This design was run with modified .lib files in place of the original ASAP7 PDK's. Gate delays, capacitances and power were changed (see the excerpt below), so these are not the results of the original ASAP7. The PDK's .lef, .gds and wire RC files are unchanged.

File: config.mk
export PLATFORM = asap7
export DESIGN_NAME = uart_param_loader_flat
export DESIGN_NICKNAME = d
export VERILOG_FILES = /design/src/rtl/uart_param_loader_if.sv /design/src/rtl/uart_param_loader.sv /design/src/flat_wrapper.sv
export SDC_FILE = /design/constraint.sdc
export NUM_CORES = 1
export LEC_CHECK = 0
export BUFFER_PORTS_ARGS = -buffer_cell BUFx2_ASAP7_75t_R
export CAP_MARGIN = 10
export CORE_MARGIN = 0.75
export CORE_UTILIZATION = 30
export CORNER = WC
export CTS_BUF_LIST = BUFx4_ASAP7_75t_R
export DETAILED_ROUTE_END_ITERATION = 12
export GPL_TIMING_DRIVEN = 0
export MAX_ROUTING_LAYER = M5
export SETUP_SLACK_MARGIN = 2.0
export SLEW_MARGIN = 40
export SYNTH_ARGS = -nofsm -noshare
export SYNTH_HDL_FRONTEND = slang
export SYNTH_SLANG_ARGS = --single-unit
export TNS_END_PERCENT = 10
export WC_NLDM_LIB_FILES = /design/modified/asap7sc7p5t_AO_RVT_SS_nldm_211120.lib /design/modified/asap7sc7p5t_INVBUF_RVT_SS_nldm_220122.lib /design/modified/asap7sc7p5t_OA_RVT_SS_nldm_211120.lib /design/modified/asap7sc7p5t_SIMPLE_RVT_SS_nldm_211120.lib /design/modified/asap7sc7p5t_SEQ_RVT_SS_nldm_220123.lib
File: constraint.sdc
# times in ps, capacitances in fF
create_clock -name clk -period 1178 [get_ports clk]
set_clock_uncertainty 5 [all_clocks]
set_input_delay 235.6 -clock clk [delete_from_list [all_inputs] [get_ports clk]]
set_output_delay 235.6 -clock clk [all_outputs]
set_load 1 [all_outputs]
File: src/rtl/uart_param_loader_if.sv
// uart_param_loader_if: byte-stream, response and parameter-batch signals of the UART parameter loader
interface uart_param_loader_if #(
    parameter int NUM_WORDS = 7,
    parameter int WORD_W = 32
);
    logic [7:0] rx_byte;
    logic rx_byte_valid;
    logic [7:0] tx_byte;
    logic tx_valid;
    logic tx_ready;
    logic [NUM_WORDS*WORD_W-1:0] params;
    logic batch_valid;
    logic batch_ready;
    modport master (
        input rx_byte, rx_byte_valid, tx_ready, batch_ready,
        output tx_byte, tx_valid, params, batch_valid
    );
    modport slave (
        output rx_byte, rx_byte_valid, tx_ready, batch_ready,
        input tx_byte, tx_valid, params, batch_valid
    );
endinterface

File: src/rtl/uart_param_loader.sv
// uart_param_loader: parses sync/payload/XOR-checksum frames into a parameter batch and answers ACK/NAK
module uart_param_loader #(
    parameter int CLK_FREQ_HZ = 100_000_000,
    parameter int TIMEOUT_US = 1000,
    parameter int NUM_WORDS = 7,
    parameter int WORD_W = 32,
    parameter logic [7:0] SYNC_BYTE = 8'hA5
) (
    input logic clk,
    input logic rst_n,
    uart_param_loader_if.master bus,
    output logic busy,
    output logic err_csum,
    output logic err_timeout,
    output logic err_overrun
);
    localparam int BPW = WORD_W / 8;
    localparam int NB = NUM_WORDS * BPW;
    localparam int CW = $clog2(NB + 1);
    localparam int TIMEOUT_CYCLES = CLK_FREQ_HZ / 1_000_000 * TIMEOUT_US;
    localparam int TW = $clog2(TIMEOUT_CYCLES + 1);
    typedef enum logic [1:0] {HUNT, PAYLOAD, CSUM} state_t;
    state_t state, state_nx;
    logic [CW-1:0] byte_cnt;
    logic [7:0] csum;
    logic [TW-1:0] tmo_cnt;
    logic [7:0] stage [NB];
    logic [NUM_WORDS*WORD_W-1:0] stage_flat;
    logic tmo, take, fin, good, free, load;
    for (genvar w = 0; w < NUM_WORDS; w++) begin : g_word
        for (genvar b = 0; b < BPW; b++) begin : g_byte
            assign stage_flat[w*WORD_W + (BPW-1-b)*8 +: 8] = stage[w*BPW + b];
        end
    end
    assign busy = state != HUNT;
    always_comb begin
        tmo = state != HUNT && tmo_cnt == TW'(TIMEOUT_CYCLES);
        take = bus.rx_byte_valid && !tmo;
        fin = state == CSUM && take;
        good = bus.rx_byte == csum;
        free = !bus.batch_valid || bus.batch_ready;
        load = fin && good && free;
        state_nx = tmo ? HUNT :
                   !take ? state :
                   state == HUNT ? (bus.rx_byte == SYNC_BYTE ? PAYLOAD : HUNT) :
                   state == PAYLOAD ? (byte_cnt == CW'(NB-1) ? CSUM : PAYLOAD) : HUNT;
    end
    always_ff @(posedge clk) begin
        if (!rst_n) state <= HUNT;
        else state <= state_nx;
    end
    always_ff @(posedge clk) begin
        if (!rst_n) begin
            byte_cnt <= '0;
            csum <= '0;
            tmo_cnt <= '0;
            for (int k = 0; k < NB; k++) stage[k] <= '0;
            bus.params <= '0;
            bus.batch_valid <= 1'b0;
            bus.tx_valid <= 1'b0;
            bus.tx_byte <= 8'h00;
            err_csum <= 1'b0;
            err_timeout <= 1'b0;
            err_overrun <= 1'b0;
        end else begin
            tmo_cnt <= (state == HUNT || tmo || bus.rx_byte_valid) ? '0 : tmo_cnt + 1'b1;
            if (state == HUNT) begin
                byte_cnt <= '0;
                csum <= '0;
            end else if (take && state == PAYLOAD) begin
                byte_cnt <= byte_cnt + 1'b1;
                csum <= csum ^ bus.rx_byte;
                for (int k = 0; k < NB; k++) if (byte_cnt == CW'(k)) stage[k] <= bus.rx_byte;
            end
            err_timeout <= tmo;
            err_csum <= fin && !good;
            err_overrun <= fin && good && !free;
            if (load) bus.params <= stage_flat;
            bus.batch_valid <= load || (bus.batch_valid && !bus.batch_ready);
            // a fresh response overwrites any unsent one
            bus.tx_valid <= fin || (bus.tx_valid && !bus.tx_ready);
            if (fin) bus.tx_byte <= load ? 8'h06 : 8'h15;
        end
    end
endmodule
File: src/flat_wrapper.sv
// flat-port wrapper written by rule: the top's interface ports become plain ports
module uart_param_loader_flat 
#(
    parameter int CLK_FREQ_HZ = 100_000_000,
    parameter int TIMEOUT_US = 1000,
    parameter int NUM_WORDS = 7,
    parameter int WORD_W = 32,
    parameter logic [7:0] SYNC_BYTE = 8'hA5
)
  (clk, rst_n, busy, err_csum, err_timeout, err_overrun, bus_rx_byte, bus_rx_byte_valid, bus_tx_ready, bus_batch_ready, bus_tx_byte, bus_tx_valid, bus_params, bus_batch_valid);
  uart_param_loader_if #(.NUM_WORDS(NUM_WORDS), .WORD_W(WORD_W)) bus_i ();
  input logic clk;
  input logic rst_n;
  output logic busy;
  output logic err_csum;
  output logic err_timeout;
  output logic err_overrun;
  input wire logic [$bits(bus_i.rx_byte)-1:0] bus_rx_byte;
  input wire logic [$bits(bus_i.rx_byte_valid)-1:0] bus_rx_byte_valid;
  input wire logic [$bits(bus_i.tx_ready)-1:0] bus_tx_ready;
  input wire logic [$bits(bus_i.batch_ready)-1:0] bus_batch_ready;
  output wire logic [$bits(bus_i.tx_byte)-1:0] bus_tx_byte;
  output wire logic [$bits(bus_i.tx_valid)-1:0] bus_tx_valid;
  output wire logic [$bits(bus_i.params)-1:0] bus_params;
  output wire logic [$bits(bus_i.batch_valid)-1:0] bus_batch_valid;
  assign bus_i.rx_byte = bus_rx_byte;
  assign bus_i.rx_byte_valid = bus_rx_byte_valid;
  assign bus_i.tx_ready = bus_tx_ready;
  assign bus_i.batch_ready = bus_batch_ready;
  assign bus_tx_byte = bus_i.tx_byte;
  assign bus_tx_valid = bus_i.tx_valid;
  assign bus_params = bus_i.params;
  assign bus_batch_valid = bus_i.batch_valid;
  uart_param_loader #(.CLK_FREQ_HZ(CLK_FREQ_HZ), .TIMEOUT_US(TIMEOUT_US), .NUM_WORDS(NUM_WORDS), .WORD_W(WORD_W), .SYNC_BYTE(SYNC_BYTE)) u_core (.clk(clk), .rst_n(rst_n), .bus(bus_i), .busy(busy), .err_csum(err_csum), .err_timeout(err_timeout), .err_overrun(err_overrun));
endmodule
File: asap7_excerpts/config.mk
# From asap7/config.mk (excerpt)
# The design's config.mk overrides what is set with ?=.
export DONT_USE_CELLS          = *x1p*_ASAP7* *xp*_ASAP7*
export DONT_USE_CELLS          += SDF* ICG*
export IO_PLACER_H             ?= M4
export IO_PLACER_V             ?= M5
export MIN_ROUTING_LAYER       ?= M2
export MIN_CLK_ROUTING_LAYER   ?= M4
export MAX_ROUTING_LAYER       ?= M7
File: asap7_excerpts/tech.lef
# From asap7/lef/asap7_tech_1x_201209.lef (excerpt)
LAYER M2
  TYPE ROUTING ;
  DIRECTION HORIZONTAL ;
  WIDTH 0.018 ;
  PITCH 0.045 0.036 ;
END M2
LAYER M3
  TYPE ROUTING ;
  DIRECTION VERTICAL ;
  PITCH 0.036 ;
  WIDTH 0.018 ;
END M3
LAYER M4
  TYPE ROUTING ;
  DIRECTION HORIZONTAL ;
  PITCH 0.048 ;
  WIDTH 0.024 ;
END M4
LAYER M5
  TYPE ROUTING ;
  DIRECTION VERTICAL ;
  PITCH 0.048 ;
  WIDTH 0.024 ;
END M5
LAYER M6
  TYPE ROUTING ;
  DIRECTION HORIZONTAL ;
  PITCH 0.064 ;
  WIDTH 0.032 ;
END M6
LAYER M7
  TYPE ROUTING ;
  DIRECTION VERTICAL ;
  PITCH 0.064 ;
  WIDTH 0.032 ;
  TYPE ROUTING ;
  DIRECTION VERTICAL ;
END M7
# From asap7/lef/asap7sc7p5t_28_R_1x_220121a.lef (excerpt)
SITE asap7sc7p5t
  CLASS CORE ;
  SIZE 0.054 BY 0.270 ;
END asap7sc7p5t
File: asap7_excerpts/setRC.tcl
# From asap7/setRC.tcl (excerpt)
# Resistance in kohm and capacitance in fF, per um of wire. Final timing uses extracted values instead.
set_layer_rc -layer M2 -resistance 4.62311E-02 -capacitance 1.84542E-01
set_layer_rc -layer M3 -resistance 3.63251E-02 -capacitance 1.53955E-01
set_layer_rc -layer M4 -resistance 2.03083E-02 -capacitance 1.89434E-01
set_layer_rc -layer M5 -resistance 1.93005E-02 -capacitance 1.71593E-01
set_layer_rc -layer M6 -resistance 1.18619E-02 -capacitance 1.76146E-01
set_layer_rc -layer M7 -resistance 1.25311E-02 -capacitance 1.47030E-01
set_wire_rc -signal -resistance 3.23151E-02 -capacitance 1.73323E-01
set_wire_rc -clock -resistance 5.13971E-02 -capacitance 1.44549E-01
File: asap7_excerpts/modified/cells.lib
/* modified .lib (not the original values) */
/* Excerpt of the modified library that the flow read. It holds, for a selection of cell families,
   the type with the most total area after synthesis (run 1). It also covers part of the worst setup
   path after synthesis (run 1). Some of that path's arcs have their delay table, with only the
   index points near the path's slews and loads. Where several tables fit an arc's edges, the
   slowest sets its delay; tables that set no delay on this path are left out. Further tables are
   examples, with their first few index points only. Units and nominal conditions, the same in each
   file, are given once. Other cells, attributes and tables are omitted. */
/* /design/modified/asap7sc7p5t_AO_RVT_SS_nldm_211120.lib (modified) */
library (asap7sc7p5t_AO_RVT_SS_nldm_211120) {
  delay_model : table_lookup;
  capacitive_load_unit (1,ff);
  leakage_power_unit : "1pW";
  time_unit : "1ps";
  voltage_unit : "1V";
  nom_voltage : 0.63;
  lu_table_template (delay_template_7x7_x1) {
    variable_1 : input_net_transition;
    variable_2 : total_output_net_capacitance;
  }
  power_lut_template (power_template_7x7_x1) {
    variable_1 : input_transition_time;
    variable_2 : total_output_net_capacitance;
  }
  cell (AO21x1_ASAP7_75t_R) {
    area : 0.08748;
    leakage_power () {
      value : 2010.42;
    }
    pin (Y) {
      direction : output;
      function : "(A1 * A2) + (B)";
      timing () {
        related_pin : "A1";
        timing_sense : positive_unate;
        timing_type : combinational;
        cell_rise (delay_template_7x7_x1) {
          index_1 ("5, 10, 20");
          index_2 ("0.72, 1.44, 2.88");
          values ( \
            "19.1337, 23.2052, 30.7066", \
            "20.1128, 24.1868, 31.687", \
            "22.0066, 26.054, 33.5567" \
          );
        }
      }
      internal_power () {
        related_pin : "B";
        when : "(!A1 * !A2)";
        rise_power (power_template_7x7_x1) {
          index_1 ("5, 10");
          index_2 ("0.72, 1.44");
          values ( \
            "0.0966039, 0.0997729", \
            "0.0938056, 0.0970972" \
          );
        }
      }
    }
    pin (A1) {
      direction : input;
      capacitance : 0.571102;
    }
    pin (A2) {
      direction : input;
      capacitance : 0.58636;
    }
    pin (B) {
      direction : input;
      capacitance : 0.587347;
    }
  }
}
/* /design/modified/asap7sc7p5t_INVBUF_RVT_SS_nldm_220122.lib (modified) */
library (asap7sc7p5t_INVBUF_RVT_SS_nldm_211120) {
  lu_table_template (delay_template_7x7_x1) {
    variable_1 : input_net_transition;
    variable_2 : total_output_net_capacitance;
  }
  cell (BUFx2_ASAP7_75t_R) {
    area : 0.0729;
    leakage_power () {
      value : 2772.27;
    }
    pin (Y) {
      direction : output;
      function : "A";
    }
    pin (A) {
      direction : input;
      capacitance : 0.57741;
    }
  }
  cell (BUFx4f_ASAP7_75t_R) {
    area : 0.11664;
    pin (Y) {
      direction : output;
      function : "A";
      timing () {
        related_pin : "A";
        timing_sense : positive_unate;
        timing_type : combinational;
        cell_fall (delay_template_7x7_x1) {
          index_1 ("5, 10, 20, 40");
          index_2 ("2.88, 5.76");
          values ( \
            "28.2424, 33.1468", \
            "30.0556, 34.9762", \
            "33.9784, 38.8916", \
            "41.4704, 46.4347" \
          );
        }
      }
    }
    pin (A) {
      direction : input;
      capacitance : 1.08142;
    }
  }
  cell (BUFx6f_ASAP7_75t_R) {
    area : 0.1458;
    pin (Y) {
      direction : output;
      function : "A";
      timing () {
        related_pin : "A";
        timing_sense : positive_unate;
        timing_type : combinational;
        cell_fall (delay_template_7x7_x1) {
          index_1 ("5, 10, 20");
          index_2 ("5.76, 11.52, 23.04");
          values ( \
            "28.9619, 35.0454, 45.8451", \
            "30.9345, 36.9649, 47.7701", \
            "34.7679, 40.8651, 51.66" \
          );
        }
      }
    }
    pin (A) {
      direction : input;
      capacitance : 1.27593;
    }
  }
  cell (INVx1_ASAP7_75t_R) {
    area : 0.04374;
    leakage_power () {
      value : 947.592;
    }
    pin (Y) {
      direction : output;
      function : "!A";
      timing () {
        related_pin : "A";
        timing_sense : negative_unate;
        timing_type : combinational;
        cell_rise (delay_template_7x7_x1) {
          index_1 ("5, 10, 20");
          index_2 ("0.72, 1.44, 2.88");
          values ( \
            "7.94882, 11.6986, 19.103", \
            "9.3644, 13.1401, 20.5529", \
            "12.168, 16.023, 23.4525" \
          );
        }
      }
    }
    pin (A) {
      direction : input;
      capacitance : 0.61928;
    }
  }
}
/* /design/modified/asap7sc7p5t_OA_RVT_SS_nldm_211120.lib (modified) */
library (asap7sc7p5t_OA_RVT_SS_nldm_211120) {
  lu_table_template (delay_template_7x7_x1) {
    variable_1 : input_net_transition;
    variable_2 : total_output_net_capacitance;
  }
  power_lut_template (power_template_7x7_x1) {
    variable_1 : input_transition_time;
    variable_2 : total_output_net_capacitance;
  }
  cell (OA211x2_ASAP7_75t_R) {
    area : 0.11664;
    leakage_power () {
      value : 4466.99;
    }
    pin (Y) {
      direction : output;
      function : "(A1 * B * C) + (A2 * B * C)";
      timing () {
        related_pin : "B";
        timing_sense : positive_unate;
        timing_type : combinational;
        when : "(A1 * A2 * C)";
        cell_fall (delay_template_7x7_x1) {
          index_1 ("20, 40");
          index_2 ("1.44, 2.88");
          values ( \
            "60.4501, 66.9839", \
            "67.8257, 74.3551" \
          );
        }
      }
      internal_power () {
        related_pin : "C";
        when : "(!A1 * A2 * B)";
        rise_power (power_template_7x7_x1) {
          index_1 ("5, 10, 20");
          index_2 ("1.44, 2.88, 5.76");
          values ( \
            "0.227842, 0.233813, 0.242302", \
            "0.226771, 0.232759, 0.241328", \
            "0.224885, 0.231348, 0.239797" \
          );
        }
      }
    }
    pin (A1) {
      direction : input;
      capacitance : 0.475144;
    }
    pin (A2) {
      direction : input;
      capacitance : 0.505473;
    }
    pin (B) {
      direction : input;
      capacitance : 0.383189;
    }
    pin (C) {
      direction : input;
      capacitance : 0.393914;
    }
  }
}
/* /design/modified/asap7sc7p5t_SIMPLE_RVT_SS_nldm_211120.lib (modified) */
library (asap7sc7p5t_SIMPLE_RVT_SS_nldm_211120) {
  lu_table_template (delay_template_7x7_x1) {
    variable_1 : input_net_transition;
    variable_2 : total_output_net_capacitance;
  }
  cell (AND2x2_ASAP7_75t_R) {
    area : 0.08748;
    leakage_power () {
      value : 2664.98;
    }
    pin (Y) {
      direction : output;
      function : "(A * B)";
      timing () {
        related_pin : "A";
        timing_sense : positive_unate;
        timing_type : combinational;
        cell_rise (delay_template_7x7_x1) {
          index_1 ("5, 10, 20");
          index_2 ("1.44, 2.88, 5.76");
          values ( \
            "27.4817, 32.992, 42.6975", \
            "28.8665, 34.3742, 44.0864", \
            "31.4106, 36.9011, 46.6103" \
          );
        }
      }
    }
    pin (A) {
      direction : input;
      capacitance : 0.443021;
    }
    pin (B) {
      direction : input;
      capacitance : 0.485484;
    }
  }
  cell (NAND2x1_ASAP7_75t_R) {
    area : 0.08748;
    leakage_power () {
      value : 1897.01;
    }
    pin (Y) {
      direction : output;
      function : "(!A) + (!B)";
      timing () {
        related_pin : "A";
        timing_sense : negative_unate;
        timing_type : combinational;
        cell_rise (delay_template_7x7_x1) {
          index_1 ("5, 10");
          index_2 ("0.72, 1.44, 2.88");
          values ( \
            "12.2279, 16.1052, 23.6965", \
            "13.5711, 17.4817, 25.1044" \
          );
        }
      }
    }
    pin (A) {
      direction : input;
      capacitance : 0.749168;
    }
    pin (B) {
      direction : input;
      capacitance : 0.7488;
    }
  }
  cell (NOR2x1_ASAP7_75t_R) {
    area : 0.08748;
    leakage_power () {
      value : 2055.85;
    }
    pin (Y) {
      direction : output;
      function : "(!A * !B)";
      timing () {
        related_pin : "A";
        timing_sense : negative_unate;
        timing_type : combinational;
        cell_rise (delay_template_7x7_x1) {
          index_1 ("5, 10");
          index_2 ("0.72, 1.44");
          values ( \
            "9.90074, 13.2023", \
            "11.0595, 14.3856" \
          );
        }
      }
    }
    pin (A) {
      direction : input;
      capacitance : 0.714556;
    }
    pin (B) {
      direction : input;
      capacitance : 0.726297;
    }
  }
  cell (OR2x2_ASAP7_75t_R) {
    area : 0.08748;
    pin (Y) {
      direction : output;
      function : "(A) + (B)";
      timing () {
        related_pin : "B";
        timing_sense : positive_unate;
        timing_type : combinational;
        cell_fall (delay_template_7x7_x1) {
          index_1 ("20, 40");
          index_2 ("1.44, 2.88, 5.76");
          values ( \
            "41.5105, 47.1112, 56.3254", \
            "48.1887, 53.7451, 62.9105" \
          );
        }
      }
    }
    pin (A) {
      direction : input;
      capacitance : 0.406809;
    }
    pin (B) {
      direction : input;
      capacitance : 0.418666;
    }
  }
  cell (OR4x1_ASAP7_75t_R) {
    area : 0.10206;
    leakage_power () {
      value : 2231.17;
    }
    pin (Y) {
      direction : output;
      function : "(A) + (B) + (C) + (D)";
      timing () {
        related_pin : "B";
        timing_sense : positive_unate;
        timing_type : combinational;
        cell_fall (delay_template_7x7_x1) {
          index_1 ("10, 20");
          index_2 ("0.72, 1.44");
          values ( \
            "58.2722, 65.0331", \
            "60.1833, 66.9502" \
          );
        }
      }
      timing () {
        related_pin : "D";
        timing_sense : positive_unate;
        timing_type : combinational;
        cell_fall (delay_template_7x7_x1) {
          index_1 ("10, 20, 40");
          index_2 ("0.72, 1.44");
          values ( \
            "61.9638, 68.7152", \
            "63.8844, 70.6445", \
            "67.2942, 74.0623" \
          );
        }
      }
    }
    pin (A) {
      direction : input;
      capacitance : 0.47643;
    }
    pin (B) {
      direction : input;
      capacitance : 0.438497;
    }
    pin (C) {
      direction : input;
      capacitance : 0.435034;
    }
    pin (D) {
      direction : input;
      capacitance : 0.451454;
    }
  }
  cell (TIELOx1_ASAP7_75t_R) {
    area : 0.04374;
    leakage_power () {
      value : 1.85907;
    }
    pin (L) {
      direction : output;
      function : "0";
    }
  }
  cell (XNOR2x2_ASAP7_75t_R) {
    area : 0.16038;
    leakage_power () {
      value : 6330.32;
    }
    pin (Y) {
      direction : output;
      function : "(A * B) + (!A * !B)";
      timing () {
        related_pin : "B";
        timing_sense : negative_unate;
        timing_type : combinational;
        when : "!A";
        cell_fall (delay_template_7x7_x1) {
          index_1 ("5, 10, 20");
          index_2 ("1.44, 2.88");
          values ( \
            "39.507, 43.8246", \
            "40.7575, 45.0767", \
            "43.0827, 47.3931" \
          );
        }
      }
    }
    pin (A) {
      direction : input;
      capacitance : 0.811972;
    }
    pin (B) {
      direction : input;
      capacitance : 0.772912;
    }
  }
}
/* /design/modified/asap7sc7p5t_SEQ_RVT_SS_nldm_220123.lib (modified) */
library (asap7sc7p5t_SEQ_RVT_SS_nldm_220123) {
  lu_table_template (delay_template_7x7) {
    variable_1 : input_net_transition;
    variable_2 : total_output_net_capacitance;
  }
  power_lut_template (passive_power_template_7x1) {
    variable_1 : input_transition_time;
  }
  cell (DFFHQNx1_ASAP7_75t_R) {
    area : 0.2916;
    leakage_power () {
      value : 6485.37;
    }
    pin (QN) {
      direction : output;
      function : "IQN";
      timing () {
        related_pin : "CLK";
        timing_sense : non_unate;
        timing_type : rising_edge;
        cell_rise (delay_template_7x7) {
          index_1 ("5, 10, 20");
          index_2 ("0.72, 1.44");
          values ( \
            "75.0939, 83.4228", \
            "77.0635, 85.3868", \
            "81.075, 89.3929" \
          );
        }
      }
    }
    pin (CLK) {
      direction : input;
      capacitance : 0.401974;
      internal_power () {
        when : "(!D * !QN)";
        fall_power (passive_power_template_7x1) {
          index_1 ("5, 10");
          values ( \
            "0.676953, 0.673798" \
          );
        }
      }
    }
    pin (D) {
      direction : input;
      capacitance : 0.472253;
    }
    ff (IQN,IQNN) {
      clocked_on : "CLK";
      next_state : "!D";
    }
  }
}
# results with the modified .lib
## Yosys cells after proc, flatten, opt, wreduce, memory -nomap -nowiden

Memories as Yosys holds them, arrays and structs flattened. A register that Yosys moved wholly into a read port is not among the register bits.
Index checks and enable logic that the tools add are counted.

- Register bits: 45
- Memory bits (writable): 224
- Input bits: 13
- Output and inout bits: 238
- Memories: 1

- Add/subtract/negate cells: 2
- Equal/unequal tests: 32
- Multiplexer cells: 174
- Bitwise logic cells: 30
- Reduce and logical (&&, ||, !) cells: 55

Memory list:

| name | words | bits a word | read ports | clocked after Yosys merged registers in | write ports | line | text |
|---|---|---|---|---|---|---|---|
| u_core.stage | 28 | 8 | 28 | 28 | 28 | uart_param_loader.sv:27 | `logic [7:0] stage [NB];` |

Operator list:

| cell | number |
|---|---|
| two-way mux 8 bit | 28 |
| two-way mux 1 bit | 142 |
| == test 5 bit (second input constant) | 12 |
| == test 5 x 4 -> 1 bit (second input constant) | 8 |
| logical NOT 1 bit | 34 |
| bitwise OR 1 bit | 28 |
| == test 5 x 3 -> 1 bit (second input constant) | 4 |
| adder 17 x 1 -> 17 bit (second input constant) | 1 |
| == test 17 bit (second input constant) | 1 |
| == test 5 x 2 -> 1 bit (second input constant) | 2 |
| logical AND 1 bit | 10 |
| == test 8 bit | 1 |
| == test 8 bit (second input constant) | 1 |
| XOR 8 bit | 1 |
| two-way mux 2 bit | 3 |
| OR reduction 2 bit | 3 |
| adder 5 x 1 -> 5 bit (second input constant) | 1 |
| == test 5 x 1 -> 1 bit (second input constant) | 1 |
| logical NOT 5 bit | 1 |
| logical OR 1 bit | 5 |
| two-way mux 5 bit | 1 |
| == test 2 x 1 -> 1 bit (second input constant) | 1 |
| == test 2 bit (second input constant) | 1 |
| logical NOT 2 bit | 1 |
| 2 further kinds | 2 |

## Logic depth before layout (Yosys ltp)

Gate-level depths: netlist (run 1).

- Word-level depth: 10
- Depth in mapped cells: 8
- Gate-level depth less buffers: 5

## Least setup slack after synthesis (run 1)

No wires, ideal clock.

- Path type: input -> register
- Start point: input port bus_rx_byte[0]
- End point: register u_core.bus.params[100] (netlist name)
- Arrival: 599.2 ps
- Setup slack: 562.0 ps
- Stages on the path: 8
- Path buffers: 3
- Cell sequence: XNOR2x2 -> OR4x1 -> OR2x2 -> BUFx6f -> BUFx12f -> BUFx4f -> OR4x1 -> OA211x2

- Word-level cells in the longest chain between the ends: 3

RTL lines:

| element | line | text |
|---|---|---|
| start: declaration | flat_wrapper.sv:18 | `input wire logic [$bits(bus_i.rx_byte)-1:0] bus_rx_byte;` |
| == test 8 bit | uart_param_loader.sv:40 | `good = bus.rx_byte == csum;` |
| logical AND 1 bit (2 in a row) | uart_param_loader.sv:42 | `load = fin && good && free;` |

Every way passes these cells.
A chain may end at the register's enable or synchronous reset.

## Worst setup path in the final report (run 1)

- Start point: register u_core.state[1]
- End point: output port busy

- Word-level cells in the longest chain between the ends: 1

RTL lines:

| element | line | text |
|---|---|---|
| start: declaration | uart_param_loader.sv:23 | `state_t state, state_nx;` |
| start signal: assignment | uart_param_loader.sv:50 | `else state <= state_nx;` |
| nonzero test 2 bit | uart_param_loader.sv:35 | `assign busy = state != HUNT;` |
| end: declaration | flat_wrapper.sv:14 | `output logic busy;` |

Every way passes these cells.

## The excerpt's cells in the synthesized netlist (run 1)

Cells by type:

| library cell | number | total area (um2) |
|---|---|---|
| DFFHQNx1 | 488 | 142.301 |
| OA211x2 | 303 | 35.342 |
| AO21x1 | 252 | 22.045 |
| INVx1 | 475 | 20.776 |
| OR4x1 | 173 | 17.656 |
| AND2x2 | 185 | 16.184 |
| BUFx2 | 220 | 16.038 |
| NAND2x1 | 32 | 2.799 |
| XNOR2x2 | 9 | 1.443 |
| NOR2x1 | 15 | 1.312 |
| BUFx4f | 8 | 0.933 |
| OR2x2 | 6 | 0.525 |
| BUFx6f | 1 | 0.146 |
| TIELOx1 | 1 | 0.044 |
| types not in the excerpt (17) | 322 | 32.018 |
| total | 2,490 | 309.563 |

## Worst setup path after synthesis (run 1), arc by arc

No wires, ideal clock.

- Path type: input -> register
- Arrival at the input port: 235.6 ps

Arc by arc:

| library cell | arc | transitions | input transition (ps) | fanout | output load (fF) | cell delay (ps) | output arrival (ps) |
|---|---|---|---|---|---|---|---|
| XNOR2x2 | B -> Y | rise -> fall | 0.0 | 1 | 0.45 | 35.3 | 270.9 |
| OR4x1 | D -> Y | fall -> fall | 11.3 | 2 | 1.14 | 66.2 | 337.1 |
| OR2x2 | B -> Y | fall -> fall | 28.8 | 1 | 1.27 | 43.8 | 380.9 |
| BUFx6f | A -> Y | fall -> fall | 18.1 | 10 | 7.57 | 35.9 | 416.8 |
| BUFx12f | A -> Y | fall -> fall | 21.6 | 10 | 8.88 | 34.0 | 450.8 |
| BUFx4f | A -> Y | fall -> fall | 16.9 | 10 | 4.38 | 35.3 | 486.2 |
| OR4x1 | B -> Y | fall -> fall | 19.8 | 1 | 0.38 | 56.9 | 543.1 |
| OA211x2 | B -> Y | fall -> fall | 20.1 | 1 | 0.47 | 56.1 | 599.2 |

- Arrival: 599.2 ps
- Required time: 1,161.2 ps
- Setup slack: 562.0 ps

# results with the modified .lib
==> reports/metrics.cfg, run 1 <==
[power_and_ir_drop]
pwr-share-seq_pct = 65.3
intPower_uw = 729
power.density_nw_per_um2 = 2560
ir_worst_vdd_mv = 0.795
p_total_uw = 890
p_sw_uw = 152
netSwitchingFraction_pct = 17.1
clkPwrFrac_pct = 31.7
power_leakage_nw = 8290
p_comb_share_pct = 3.0

[drt]
vias = 23994
drt_first_pass_iters = 6
post-route-drc-count = 0
ant_nets = 0
routed_wl_mm = 9.29
avgViaCountPerCell = 7.57
post_drt_wl_per_cell_um = 2.93
drtIter0Drc = 606

[clock_tree]
cts_buffers = 77
cts_buffer_depth = 3
cts_setup_buffers = 0
root_buffer = BUFx4
cts_hold_buffers = 0
cts.clk_slew.worst_paths_ps = 32
cts_sinks = 488
cts_tree = done
cts.htree.levels = 3
clk-insertion-delay-late_ps = 185
cts_resized = 0

[sta]
grt_setup_unrepaired = no
min_period_ps = 696
worst_slew_pin_slew_ps = 140
finalSetupViolations = 0
max_freq_mhz = 1440
whs_ps = 91.5
max_slew_margin_pct = 56.3
worst_slack_ps = 482
drv_slew = 0
hold_violations = 0
fin_crit_sh_pct = 59.1
setup_tns_ps = 0

[cells_and_area]
stdcell_count = 3170
fillers = 4999
seqCellArea_um2 = 142
final_common_cell = INVx1
nNetsFinal = 2831
layout_common_cells = 497 x INVx1, 488 x DFFHQNx1, 466 x BUFx2
n_antenna_cell = 0
areaGrowthSynthToFinish_pct = 12.5
multiInputGateArea_um2 = 128
drive_gt1_share_pct = 38.7

[floorplanning]
io_pins = 251
initial_core_util_pct = 30.3
core_um2 = 1020
placementRows = 118
die-area_um2 = 1130
die_y_um = 33.6
die_width_um = 33.6

[placed_design]
io_buffers = 246
place_ws_ps = 432
dp_hpwl_mm = 6.96
gp_congestion = 0.638
dp.cells = 3035

[global_routing]
grt_max_degree = 11
grt_pass1_vias = 20699
overflow = 0
grt_first_pass_wirelength_mm = 12.9
track_usage_pct = 12.4

[yosys]
netlist_instances = 2490
ys.warnings.count = 1
synth-seq-area-share_pct = 46.0
synth.distinct_cells = 31
netlist_area_um2 = 310
postSynthAreaPerCell_um2 = 0.124
ys_seq_elements = 488

[setup_path]
cp_max_fo = 10
crit_required_ps = 937
critPathArrivalTime_ps = 455
end_kind = output port
cp-start-kind = flip-flop
critical_path_class = flip-flop to output port

[flow_run]
maxCapViolations = 0

[worst_hold_path]
hp-class = input port to flip-flop

[run_status]
status = complete, no violations

[layout make-up]
cell class | instances | share of cell area [%]
Clock buffer | 97 | 2.84
Sequential cell | 488 | 40.9
Tie cell | 4 | 0.0503
Multi-Input combinational cell | 1287 | 36.8
Inverter | 475 | 5.97
Tap cell | 296 | 2.48
Buffer | 239 | 5.22
Clock inverter | 38 | 0.561
Timing Repair Buffer | 246 | 5.15
[path summary, 6_finish.rpt]
check	startpoint	end	slack, ps	cells after the start
worst min-delay path	bus_tx_ready	u_core.bus.tx_valid	92	3
worst max register to register	u_core.tmo_cnt[0]	u_core.bus.params[103]	576	8
worst max-delay path	u_core.state[1]	busy	482	4
worst min register to register	u_core.bus.tx_byte[2]	u_core.bus.tx_byte[2]	101	2
[critical path, cell delays in order (launching register included)]
cell,delay [ps]
DFFHQNx1,95
BUFx2,62
AND2x2,44
INVx1,24
BUFx2,45
[state kept, by name, indices dropped and copies added, names as in the netlist]
name                    flops
u_core.bus.tx_byte          3
u_core.csum                 8
u_core.err_csum             1
u_core.state                2
u_core.byte_cnt             5
u_core.err_overrun          1
u_core.bus.tx_valid         1
u_core.err_timeout          1
u_core.stage              224
u_core.bus.batch_valid      1
u_core.bus.params         224
u_core.tmo_cnt             17
[per-stage QoR]
| stage | util, % | cell area (µm²) |
|---|---|---|
| 6_report | 34.1 | 348 |
| 5_1_grt | 34.1 | 348 |
| 4_1_cts | 34.1 | 348 |
| 3_5_place_dp | 32.9 | 336 |
| 3_3_place_gp | 32.9 | 336 |
| 2_1_floorplan | - | 310 |
[Yosys cell counts, drive strengths merged]
library cell  instances  area, µm²
OA31                  1      0.219
AOI21                 5      0.583
DFFHQN              488        142
OR5                   6      0.700
AO31                  1      0.233
AND4                 54       5.51
NAND3                 3      0.481
AO21                252       22.0
AND2                185       16.2
NOR2                 15       1.31
OR3                  62       5.42
OA21                  8      0.816
XOR2                  1      0.160
OAI21                10       1.17
INV                 475       20.8
OR2                   6      0.525
BUF                 239       18.2
AO221                 1      0.146
AND3                114       9.99
XNOR2                12       1.97
TIELO                 1     0.0437
OR4                 173       17.7
AND5                 43       5.02
NAND2                32       2.80
OA211               303       35.3
[layer usage]
layer / vias to the layer above / part of all wire (%) / track usage (%) / routed length [µm]
M4: 309 / 10 / 3.23 / 940
M1: 9125 / - / - / -
M5: 0 / 3.6 / 2.47 / 330
M2: 13149 / 39 / 21.8 / 3600
M3: 1411 / 47 / 19.1 / 4410
M7: - / 0 / - / 0
M6: 0 / 0 / - / 0
[cell families (layout without fill, tap and decap cells)]
family	after synthesis	in the layout	share of synthesized area (%)
AOI/OAI and AO/OA	581	581	19.6
other	1	4	0.0141
buffers and inverters	714	1095	12.6
xor gates and xnor gates	13	13	0.688
and+or+nand+nor	693	693	21.2
DFF	488	488	46.0
[power by group through the flow]
stage | registers, mW | clock network (mW) | logic (mW)
final | 0.581 | 0.282 | 0.0271
after CTS | 0.581 | 0.283 | 0.0268
after global routing | 0.580 | 0.298 | 0.0278
after detailed placement | 0.603 | 0 | 0.0267
after global placement | 0.603 | 0 | 0.0267
after floorplan | 0.603 | 0 | 0.0189
No activity file was read; power rests on OpenSTA's default activity.
==> inputs of run 2 (changes only) <==
==> constraint.sdc (replaced) <==
# times in ps, capacitances in fF
create_clock -name clk -period 730 [get_ports clk]
set_clock_uncertainty 5 [all_clocks]
set_input_delay 146 -clock clk [delete_from_list [all_inputs] [get_ports clk]]
set_output_delay 146 -clock clk [all_outputs]
set_load 1 [all_outputs]
# results with the modified .lib
==> run 2 against run 1 <==
Effect of this change:
- power increased by 61%
- hold slack got worse by 64 ps
- die area unchanged
- setup slack got worse by 360 ps
- via count decreased by 0.13%
- wire length about the same
- clock power increased by 61%
- flip-flop and latch count unchanged
- sequential share of layout area about the same
- cell count about the same
==> reports/metrics.cfg, run 2 (synthesis results as in run 1) <==
[setup_path]
critPathMaxStageDelay_ps = 95  ; about the same
crit_required_ps = 579  ; -358 ps
cp_cell_sequence = BUFx2 > AND2x2 > INVx1 > BUFx2
end_kind = output port
crit_slowest_cell = DFFHQNx1
critPathArrivalTime_ps = 454  ; about the same
cp_max_fo = 10  ; unchanged
critical_path_class = flip-flop to output port
cpMostUsedCell = BUFx2
cp-start-kind = flip-flop

[sta]
setup_tns_ps = 0  ; unchanged
max_slew_margin_pct = 55.3  ; -1.0 points
fin_crit_sh_pct = 82.9
grt_setup_unrepaired = no
finalSetupViolations = 0  ; unchanged
min_period_ps = 605
hold_violations = 0  ; unchanged
worst_slew_pin_slew_ps = 143  ; +3.23 ps
max_freq_mhz = 1650
drv_slew = 0  ; unchanged

[power_and_ir_drop]
netSwitchingFraction_pct = 17.1  ; about the same
power_leakage_nw = 8300  ; about the same
pwr-share-seq_pct = 65.5  ; +0.2 points
p_comb_share_pct = 2.8  ; -0.2 points
ir_worst_vdd_mv = 1.28  ; +61%
p_total_mw = 1.43  ; +61%
power.density_nw_per_um2 = 4110  ; +61%
intPower_mw = 1.18  ; +61%
p_sw_uw = 245  ; +61%
clkPwrFrac_pct = 31.7  ; about the same

[clock_tree]
cts_buffers = 77  ; unchanged
cts_setup_buffers = 0  ; unchanged
cts.clk_slew.worst_paths_ps = 32  ; about the same
cts_buffer_depth = 3  ; unchanged
cts_resized = 0  ; unchanged
root_buffer = BUFx4
cts_sinks = 488  ; unchanged
cts.htree.levels = 3  ; unchanged
cts_tree = done
clk-insertion-delay-late_ps = 185  ; about the same
cts_hold_buffers = 1  ; +1

[placed_design]
gp_congestion = 0.638  ; unchanged
dp.cells = 3035  ; unchanged
dp_hpwl_mm = 6.96  ; unchanged
io_buffers = 246  ; unchanged
postPlaceCellArea_um2 = 336  ; unchanged

[cells_and_area]
nNetsFinal = 2832  ; +0.035%
final_common_cell = INVx1
utilization_pct = 34.1  ; about the same
layout_common_cells = 497 x INVx1, 488 x DFFHQNx1, 467 x BUFx2
n_antenna_cell = 0  ; unchanged
areaGrowthSynthToFinish_pct = 12.5  ; about the same
drive_gt1_share_pct = 38.7  ; about the same
reg_top3 = u_core.bus.params (224), u_core.stage (224), u_core.tmo_cnt (17)
design_area_um2 = 348  ; about the same
stdcell_count = 3171  ; +0.032%

[drt]
dr_wl_m3_mm = 4.40  ; -0.16%
routed_wl_mm = 9.28  ; about the same
drtIter0Drc = 602  ; -0.66%
m2Wirelength_mm = 3.62  ; +0.47%
post_drt_wl_per_cell_um = 2.93  ; about the same
dr_wl_m4_um = 918  ; -2.3%
ant_nets = 0  ; unchanged
vias = 23963  ; -0.13%
avgViaCountPerCell = 7.56  ; -0.16%
drt_first_pass_iters = 4  ; -2
post-route-drc-count = 0  ; unchanged

[worst_hold_path]
hp-class = input port to flip-flop

[global_routing]
overflow = 0  ; unchanged
grt_pass1_vias = 20702  ; +0.014%
grt_max_degree = 11  ; unchanged
grt_first_pass_wirelength_mm = 12.9  ; about the same
track_usage_pct = 12.4  ; about the same

[floorplanning]
io_pins = 251  ; unchanged
die_width_um = 33.6  ; unchanged
die_y_um = 33.6  ; unchanged
initial_core_util_pct = 30.3  ; unchanged
core_um2 = 1020  ; unchanged
die-area_um2 = 1130  ; unchanged
placementRows = 118  ; unchanged

[run_status]
status = complete, no violations

[flow_run]
maxCapViolations = 0  ; unchanged

## run 2: cell count changes in the layout (fill, tap and decap cells not counted), sizes merged
cell,before,now
BUF,582,583
## run 2: area by class of cell
class,count,area (µm²)
Multi-Input combinational cell,1287,128
Buffer,239,18.2
Inverter,475,20.8
Sequential cell,488,142
Timing Repair Buffer,247,18.0
Clock inverter,38,1.95
Tie cell,4,0.175
Clock buffer,97,9.90
Tap cell,296,8.63
Fill cell,4999,674
## run 2: final timing paths
check | start | endpoint | slack [ps] | cells after the start
setup reg to reg | u_core.tmo_cnt[0] | u_core.bus.params[103] | 126 | 8
hold / removal | bus_tx_ready | u_core.bus.tx_valid | 28 | 4
setup / recovery | u_core.state[1] | busy | 125 | 4
hold reg to reg | u_core.bus.tx_byte[2] | u_core.bus.tx_byte[2] | 101 | 2
## run 2: critical path, delay by kind of cell, from the launching register on
family        cells  cell delay (ps)
buf+inv           3              131
flops             1               95
simple gates      1               44
## run 2: power by group through the flow
stage	clock (mW)	combinational [mW]	sequential, mW
finish	0.453	0.0404	0.936
global route	0.481	0.0415	0.935
CTS	0.456	0.0399	0.936
floorplan	0	0.0276	0.972
detailed placement	0	0.0397	0.972
global placement	0	0.0397	0.972
## run 2: per-stage QoR
stage                     hold slack (ps)  worst slack (ps)
after detailed placement              102              73.5
after floorplan                      96.4               204
after CTS                            16.0               114
after global routing                 8.16              90.5
after global placement                103              75.5
final                                27.7               125
## run 2: routing by layer
metal	GRT usage (%)	share of wire (%)
M6	-	0
M3	19.1	47
M5	2.47	3.6
M4	3.23	9.9
M7	-	0
M2	21.8	39
==> inputs of run 3 (changes only) <==
==> constraint.sdc (replaced) <==
# times in ps, capacitances in fF
create_clock -name clk -period 600 [get_ports clk]
set_clock_uncertainty 5 [all_clocks]
set_input_delay 120 -clock clk [delete_from_list [all_inputs] [get_ports clk]]
set_output_delay 120 -clock clk [all_outputs]
set_load 1 [all_outputs]
# results with the modified .lib
==> run 3 against run 2 <==
Effect of this change:
- power grew 22%
- utilization is essentially flat
- critical endpoint is now u_core.bus.params[103]
- critical path depth grew 4
- setup slack lost 110 ps
- first-iteration DRC count shrank 3.0%
- die area is the same
- highest routed layer unchanged
- count of clock-buffer cells in the layout is the same
- register-to-register slack lost 110 ps
- cell count is essentially flat
- hold slack lost 5.8 ps
==> reports/metrics.cfg, run 3 (synthesis results as in run 1) <==
[run_status]
status = complete, no violations

[drt]
drtIter0Drc = 584  ; -3.0%
post-route-drc-count = 0  ; unchanged
post_drt_wl_per_cell_um = 2.93  ; about the same
routed_wl_mm = 9.30  ; +0.18%
avgViaCountPerCell = 7.56  ; about the same
ant_nets = 0  ; unchanged
vias = 23998  ; +0.15%
drt_first_pass_iters = 6  ; +2

[sta]
worst_slew_pin_slew_ps = 146  ; +2.42 ps
drv_slew = 0  ; unchanged
min_period_ps = 583
finalSetupViolations = 0  ; unchanged
worst_slack_ps = 17.3  ; -107 ps
hold_violations = 0  ; unchanged
setup_tns_ps = 0  ; unchanged
max_freq_mhz = 1720
grt_setup_unrepaired = no
max_slew_margin_pct = 54.5  ; -0.75 points
fin_crit_sh_pct = 97.1

[floorplanning]
core_um2 = 1020  ; unchanged
die-area_um2 = 1130  ; unchanged
initial_core_util_pct = 30.3  ; unchanged
die_y_um = 33.6  ; unchanged
placementRows = 118  ; unchanged
io_pins = 251  ; unchanged
die_width_um = 33.6  ; unchanged

[clock_tree]
cts_sinks = 488  ; unchanged
cts_tree = done
cts.htree.levels = 3  ; unchanged
cts_buffers = 77  ; unchanged
root_buffer = BUFx4
cts_buffer_depth = 3  ; unchanged
clk-insertion-delay-late_ps = 185  ; about the same
cts.clk_slew.worst_paths_ps = 32  ; about the same

[cells_and_area]
n_antenna_cell = 0  ; unchanged
areaGrowthSynthToFinish_pct = 12.6  ; about the same
drive_gt1_share_pct = 38.8  ; +0.064 points
final_common_cell = INVx1
utilization_pct = 34.1  ; about the same
multiInputGateArea_um2 = 128  ; unchanged
nNetsFinal = 2835  ; +0.11%
layout_common_cells = 497 x INVx1, 488 x DFFHQNx1, 468 x BUFx2
reg_top3 = u_core.bus.params (224), u_core.stage (224), u_core.tmo_cnt (17)
design_area_um2 = 349  ; about the same
fillers = 5005  ; +0.12%
seqCellArea_um2 = 142  ; unchanged

[global_routing]
m4_usage_pct = 3.19  ; -0.041 points
grt.m2_usage_pct = 21.8  ; +0.044 points
grt_max_degree = 11  ; unchanged
grt_util_m3_pct = 19.1  ; about the same
overflow = 0  ; unchanged
grt_first_pass_wirelength_mm = 12.9  ; about the same
track_usage_pct = 12.4  ; about the same
grt_pass1_vias = 20707  ; +0.024%
grt_most_used_layer = M2

[placed_design]
postPlaceCellArea_um2 = 336  ; unchanged
gp_congestion = 0.638  ; unchanged
io_buffers = 246  ; unchanged
place_ws_ps = -30.5  ; -104 ps
dp_hpwl_mm = 6.96  ; unchanged

[setup_path]
crit_slowest_cell = DFFHQNx1
cp_max_fo = 10  ; unchanged
cp-start-kind = flip-flop
cpMostUsedCell = BUFx3
critPathMaxStageDelay_ps = 121  ; +26 ps
cp_cell_sequence = NAND2x1 > OR5x1 > OA31x2 > AND3x1 > BUFx3 > BUFx6f > BUFx3 > OA211x2
end_kind = flip-flop
crit_required_ps = 749  ; +170 ps
critPathArrivalTime_ps = 732  ; +278 ps
critical_path_class = flip-flop to flip-flop

[power_and_ir_drop]
ir_worst_vdd_mv = 1.56  ; +22%
power_leakage_nw = 8310  ; +0.17%
power.density_nw_per_um2 = 4990  ; +22%

[flow_run]
maxCapViolations = 0  ; unchanged

[worst_hold_path]
hp-class = input port to flip-flop

[run 3: cell types whose count changed in the layout (fill, tap and decap cells not counted), sizes merged]
cell,before,now
BUF,583,586
[run 3: per-layer routing]
metal	vias to the layer above	routed length, µm	part of all wire (%)
M1	9133	-	-
M2	13134	3620	39
M3	1421	4410	47
M4	310	933	10
M5	0	336	3.6
M6	0	0	0
M7	-	0	0
[run 3: worst max-delay path: cells and delay by family (launching register included)]
| kind | cells | cell delay, ps |
|---|---|---|
| compound gates | 2 | 129 |
| buf+inv | 3 | 172 |
| simple gates | 3 | 123 |
| flops | 1 | 121 |
[run 3: path summary, 6_finish.rpt]
kind              slack (ps)                   from  cells past startpoint                endpoint
hold reg to reg          101  u_core.bus.tx_byte[2]                      2   u_core.bus.tx_byte[2]
setup / recovery          17      u_core.tmo_cnt[1]                      8  u_core.bus.params[103]
setup reg to reg          17      u_core.tmo_cnt[1]                      8  u_core.bus.params[103]
hold / removal            22         bus_rx_byte[3]                      4          u_core.csum[3]
[run 3: cell type report]
class	instances	area share, %
Tap cell	296	2.48
Tie cell	4	0.0502
Buffer	239	5.25
Clock inverter	38	0.561
Timing Repair Buffer	250	5.23
Sequential cell	488	40.8
Inverter	475	5.96
Clock buffer	97	2.84
Multi-Input combinational cell	1287	36.8
[run 3: where the power goes]
group          internal [mW]  total, mW  switching [mW]
sequential              1.14       1.14        0.000377
combinational         0.0127     0.0483          0.0301
clock                  0.283      0.552           0.269
[run 3: per-stage QoR]
step                      instances  power (mW)  hold WS, ps
after floorplan                2493        1.21         96.4
after global placement         3035        1.23          103
after detailed placement       3035        1.23          102
after CTS                      3174        1.74         13.9
after global routing           3174        1.77         6.33
final                          3174        1.74         22.0
[run 3: timing repair]
action | 4_1_cts | 5_1_grt
hold buffers | 3 | 0
setup endpoints to repair | 1 | 62
gates cloned | 0 | 0
setup buffers | 1 | 0
hold endpoints to repair | 2 | 0
gates resized for setup | 0 | 4
